**src/rtl/adder_pkg.sv**
```systemverilog
// Shared constants and sizing helpers for the pipelined add/subtract unit.
package adder_pkg;

    localparam int DEFAULT_WIDTH  = 32;
    localparam int DEFAULT_STAGES = 4;

    function automatic int chunk_w(input int width, input int stages);
        return width / stages;
    endfunction

    // valid + sub + carry, then a_rem, b_rem and sum_done, each WIDTH bits
    function automatic int payload_w(input int width);
        return 3 + 3 * width;
    endfunction

endpackage

```
**src/rtl/adder_stage.sv**
```systemverilog
// One carry chunk of the pipelined adder: adds its slice and registers the payload.
module adder_stage
    import adder_pkg::*;
#(
    parameter int WIDTH  = DEFAULT_WIDTH,
    parameter int STAGES = DEFAULT_STAGES,
    parameter int IDX    = 0
) (
    input  logic                         clk,
    input  logic                         rst,
    input  logic                         en_i,
    input  logic [payload_w(WIDTH)-1:0]  payload_i,
    output logic [payload_w(WIDTH)-1:0]  payload_o
);

    localparam int CHUNK = chunk_w(WIDTH, STAGES);
    localparam int LO    = IDX * CHUNK;

    typedef struct packed {
        logic             valid;
        logic             sub;
        logic             carry;
        logic [WIDTH-1:0] a_rem;
        logic [WIDTH-1:0] b_rem;
        logic [WIDTH-1:0] sum_done;
    } payload_t;

    payload_t         payload_in;
    payload_t         payload_d;
    payload_t         payload_q;
    logic [CHUNK:0]   chunkSum;

    // Bubbles are zeroed here so downstream outputs read zero without extra muxing.
    always_comb begin
        payload_in = payload_t'(payload_i);
        payload_d  = '0;
        chunkSum   = {1'b0, payload_in.a_rem[LO +: CHUNK]}
                   + {1'b0, payload_in.b_rem[LO +: CHUNK]}
                   + (CHUNK + 1)'(payload_in.carry);
        if (payload_in.valid) begin
            payload_d                      = payload_in;
            payload_d.carry                = chunkSum[CHUNK];
            payload_d.sum_done[LO +: CHUNK] = chunkSum[CHUNK-1:0];
        end
    end

    always_ff @(posedge clk or posedge rst) begin
        if (rst) begin
            payload_q <= '0;
        end else if (en_i) begin
            payload_q <= payload_d;
        end
    end

    assign payload_o = payload_q;

endmodule

```
**src/rtl/pipelined_adder.sv**
```systemverilog
// Parametrised pipelined add/subtract unit with valid/ready handshake and overflow flag.
module pipelined_adder
    import adder_pkg::*;
#(
    parameter int WIDTH  = DEFAULT_WIDTH,
    parameter int STAGES = DEFAULT_STAGES
) (
    input  logic             clk,
    input  logic             rst,
    input  logic             in_valid,
    output logic             in_ready,
    input  logic [WIDTH-1:0] a,
    input  logic [WIDTH-1:0] b,
    input  logic             cin,
    input  logic             sub,
    output logic             out_valid,
    input  logic             out_ready,
    output logic [WIDTH-1:0] sum,
    output logic             cout,
    output logic             ovf
);

    if ((WIDTH < 2) || (STAGES < 1) || ((WIDTH % STAGES) != 0)) begin : gBadParams
        $error("pipelined_adder: WIDTH must be >= 2 and a multiple of STAGES");
    end

    typedef struct packed {
        logic             valid;
        logic             sub;
        logic             carry;
        logic [WIDTH-1:0] a_rem;
        logic [WIDTH-1:0] b_rem;
        logic [WIDTH-1:0] sum_done;
    } payload_t;

    // pipe[k] feeds stage k; pipe[STAGES] is the last stage register, i.e. the output.
    payload_t pipe [STAGES+1];
    logic     adv;

    assign adv      = !out_valid || out_ready;
    assign in_ready = adv;

    always_comb begin
        pipe[0]          = '0;
        pipe[0].valid    = in_valid;
        pipe[0].sub      = sub;
        pipe[0].carry    = cin;
        pipe[0].a_rem    = a;
        pipe[0].b_rem    = sub ? ~b : b;
        pipe[0].sum_done = '0;
    end

    for (genvar k = 0; k < STAGES; k++) begin : gStage
        adder_stage #(
            .WIDTH  (WIDTH),
            .STAGES (STAGES),
            .IDX    (k)
        ) u_stage (
            .clk       (clk),
            .rst       (rst),
            .en_i      (adv),
            .payload_i (pipe[k]),
            .payload_o (pipe[k+1])
        );
    end

    // Carry into the MSB is recovered from the MSB sum bit and its operands.
    assign out_valid = pipe[STAGES].valid;
    assign sum       = pipe[STAGES].sum_done;
    assign cout      = pipe[STAGES].carry;
    assign ovf       = pipe[STAGES].a_rem[WIDTH-1] ^ pipe[STAGES].b_rem[WIDTH-1]
                     ^ pipe[STAGES].sum_done[WIDTH-1] ^ pipe[STAGES].carry;

endmodule

```
**config.mk**
```make
export PLATFORM = asap7
export DESIGN_NAME = pipelined_adder
export DESIGN_NICKNAME = d
export VERILOG_FILES = /design/src/rtl/adder_pkg.sv /design/src/rtl/adder_stage.sv /design/src/rtl/pipelined_adder.sv
export SDC_FILE = /design/constraint.sdc
export NUM_CORES = 1
export LEC_CHECK = 0
export BUFFER_PORTS_ARGS = -buffer_cell BUFx2_ASAP7_75t_R
export CORE_ASPECT_RATIO = 1.25
export CORE_MARGIN = 2
export CORE_UTILIZATION = 40
export CORNER = BC
export CTS_BUF_LIST = BUFx8_ASAP7_75t_R
export CTS_CLUSTER_SIZE = 24
export DETAILED_ROUTE_END_ITERATION = 12
export GPL_ROUTABILITY_DRIVEN = 0
export HOLD_SLACK_MARGIN = 12.0
export SLEW_MARGIN = 0
export SYNTH_ARGS = -nofsm -noshare
export SYNTH_HDL_FRONTEND = slang
export SYNTH_SLANG_ARGS = --single-unit
```
**constraint.sdc**
```tcl
# times in ps, capacitances in fF
create_clock -name clk -period 519 [get_ports clk]
set_input_delay 103.8 -clock clk [delete_from_list [all_inputs] [get_ports clk]]
set_output_delay 103.8 -clock clk [all_outputs]
set_load 10 [all_outputs]
```
==> out/metrics.cfg <==
[min_path]
hold_path_class = reg -> reg

[flow_run]
max_cap_viol_count = 0

[routing]
dr_total_vias = 8595
ant_nets_after_route = 0
via_per_inst = 6.60
detail_route.wirelength.m2_um = 1130
drt_first_pass_iters = 4
route.m4.wl_um = 242
route.m3.wl_um = 1190
iter_0_drt_violations = 241
post-route-drc-count = 0
drt-total-wl_um = 2610
routedWlPerCell_um = 2.01

[cts]
postCtsResizedCells = 0
cts-htree-levels = 4
maximum_buffer_depth_of_the_clock_tree = 2
cts_buffers = 17
postCtsSetupBuffers = 0
tritoncts = done
holdBufCountCts = 0
worstSkewPairLatency_ps = 54
root_buffer = BUFx8_ASAP7_75t_R
cts.sink_count = 186
path_clk_slew_ps = 14

[setup_path]
worstSetupEndpoint = gStage[0].u_stage.payload_o[6]
crit_type = in -> reg
critPathMaxFanout = 42
worst_setup_sp = sub
worstRegToRegCells = 6
endpoint_kind = register
crit_required_ps = 553
slowest_stage = BUFx3_ASAP7_75t_R
cp_data_arrival_time_ps = 352
worst_setup_path_start_kind = input port
r2r_setup_slk_ps = 224
critPathBufInv = 2
critical_path.reg2reg.endpoint = gStage[0].u_stage.payload_o[7]
crit_chain = BUFx2, BUFx3, XOR2x2, FAx1, NAND2x1, MAJx2, AO22x1, AND3x1, XNOR2x2, OAI22x1
critical-path-top-delay-family = XOR/XNOR gates
max_stage_delay_ps = 46
reg2reg_from = gStage[3].u_stage.payload_o[98]
critical_path_depth = 10

[power]
p_total_mw = 1.78
power.ir.vdd_worst_mv = 4.40
cellPowerDensity_mw_per_mm2 = 11000
power_leakage_nw = 74.1

[synth]
average_instance_area_after_synthesis_um2 = 0.157
synth-seq-area-share_pct = 48.9
synth.top_cells.by_area = DFFASRHQNx1_ASAP7_75t_R, OAI21x1_ASAP7_75t_R, OR3x1_ASAP7_75t_R, XNOR2x2_ASAP7_75t_R, BUFx2_ASAP7_75t_R
syn_area_um2 = 144
yosys_register_bits = 186
synth.distinct_cells = 34
yosys_warns = 1
synth.top_cell.area_share_pct = 48.9
post_synth_inst_count = 918
post_synth_top_area_cell = DFFASRHQNx1_ASAP7_75t_R

[place]
placed_area_um2 = 158
port-buffer-count = 105
detailed_place_hpwl_um = 1870

[timing]
tightest_slew_ps = 340
max_clock_freq_mhz = 3140
setup_total_negative_slack_ps = 0
unrepaired_setup_endpoints_after_global_routing = false
timing.slew.headroom_pct = -6.35
timing.final.crit_share_pct = 61.4
timing.final.crit_period_ps = 318
finalSetupViolations = 0
skew_ps = 8.20
timing.final.hold_violations = 0
count_of_pins_over_their_slew_limit = 28

[layout]
proportion_of_layout_cells_with_a_drive_suffix_above_1_pct = 25.3
area.growth.synth_to_final_pct = 12.3
multi_input_comb_area_um2 = 62.0
largest_reg_flops = 186
antennaDiodeCount = 0
fin_nets = 1215
fillers = 1907
footprint_of_the_flip_flops_and_latches_um2 = 70.5
layout.cell_area.non_filler_um2 = 162
mostFrequentLayoutCells = DFFASRHQNx1_ASAP7_75t_R, TIEHIx1_ASAP7_75t_R, OR3x1_ASAP7_75t_R

[floorplan]
design.core.area_um2 = 356
io_pins = 106
floorplan.die_area_um2 = 530
floorplan.rows = 78
die_width_um = 21.0
starting_density_of_the_core_pct = 40.5
die_height_um = 25.2

[run_status]
violations_in_the_final_reports = max-slew violations
outcome = finished, violations left

[grt]
first_global_vias = 7861
grt_first_pass_wirelength_um = 4220
grt_start_max_net_pins = 159
gr-usage-all-layers_pct = 6.13
grt_overflow_total = 0

==> power by group <==
part / switching (mW) / internal [mW] / total, mW
registers: 0.158 / 0.588 / 0.746
clock network: 0.194 / 0.169 / 0.363
logic: 0.397 / 0.278 / 0.676
==> worst min-delay path by stage <==
stage | from | end | depth (start not counted)
floorplan | gStage[0].u_stage.payload_o[62] | gStage[0].u_stage.payload_o[62] | 1
global placement | gStage[1].u_stage.payload_o[92] | gStage[1].u_stage.payload_o[92] | 1
detailed placement | gStage[1].u_stage.payload_o[93] | gStage[1].u_stage.payload_o[93] | 1
CTS | gStage[1].u_stage.payload_o[88] | gStage[1].u_stage.payload_o[88] | 1
global route | gStage[2].u_stage.payload_o[5] | gStage[2].u_stage.payload_o[5] | 1
finish | gStage[1].u_stage.payload_o[6] | gStage[1].u_stage.payload_o[6] | 1
==> cell type report <==
type	instances	share of cell area [%]
Tap cell	156	2.81
Clock inverter	13	0.594
Timing Repair Buffer	115	5.41
Tie cell	186	5.02
Inverter	91	2.49
Clock buffer	18	1.94
Sequential cell	186	43.5
Multi-Input combinational cell	537	38.2
==> Yosys cell counts <==
cell type,number
BUFx2_ASAP7_75t_R,97
XNOR2x2_ASAP7_75t_R,59
NAND2x1_ASAP7_75t_R,12
TIEHIx1_ASAP7_75t_R,1
AOI21x1_ASAP7_75t_R,3
OR4x1_ASAP7_75t_R,3
AO221x2_ASAP7_75t_R,1
AND2x2_ASAP7_75t_R,11
OA21x2_ASAP7_75t_R,8
XOR2x2_ASAP7_75t_R,13
NOR2x1_ASAP7_75t_R,5
AND3x1_ASAP7_75t_R,32
OR2x2_ASAP7_75t_R,6
OAI22x1_ASAP7_75t_R,29
AO221x1_ASAP7_75t_R,1
FAx1_ASAP7_75t_R,11
INVx1_ASAP7_75t_R,91
BUFx3_ASAP7_75t_R,4
AOI211x1_ASAP7_75t_R,3
OA221x2_ASAP7_75t_R,1
OA211x2_ASAP7_75t_R,10
MAJx2_ASAP7_75t_R,27
OR3x1_ASAP7_75t_R,125
BUFx12f_ASAP7_75t_R,1
AND4x1_ASAP7_75t_R,1
AOI22x1_ASAP7_75t_R,2
XNOR2x1_ASAP7_75t_R,4
DFFASRHQNx1_ASAP7_75t_R,186
OAI21x1_ASAP7_75t_R,120
AO21x1_ASAP7_75t_R,40
AO22x1_ASAP7_75t_R,4
OR3x2_ASAP7_75t_R,1
OA22x2_ASAP7_75t_R,5
BUFx6f_ASAP7_75t_R,1
==> per-stage QoR <==
step	hold slack (ps)	cells	setup slack [ps]	utilization, %
floorplan	36.4	1103	64.2	-
global placement	37.7	1271	151	44.4
detailed placement	37.8	1271	149	44.4
CTS	38.1	1302	205	45.5
global route	38.7	1302	195	45.5
finish	37.8	1302	201	45.5
==> per-layer routing <==
metal | up-vias | global-route usage (%) | share of wire (%)
M2 | 4951 | 15.0 | 43
M5 | 0 | 1.72 | 2.1
M1 | 3266 | - | -
M4 | 48 | 2.71 | 9.3
M3 | 330 | 10.9 | 46
M6 | 0 | 0 | 0
M7 | - | 0 | 0
==> cells by family after synthesis <==
logic type,Yosys count,share of synthesized area (%)
AOI/OAI and AO/OA,227,18.5
and+or+nand+nor,196,11.9
buffers and inverters,194,8.19
DFF,186,48.9
xor gates and xnor gates,76,8.49
adders and majority gates,38,4.01
other,1,0.0303
Power figures use the tool's default switching activity.
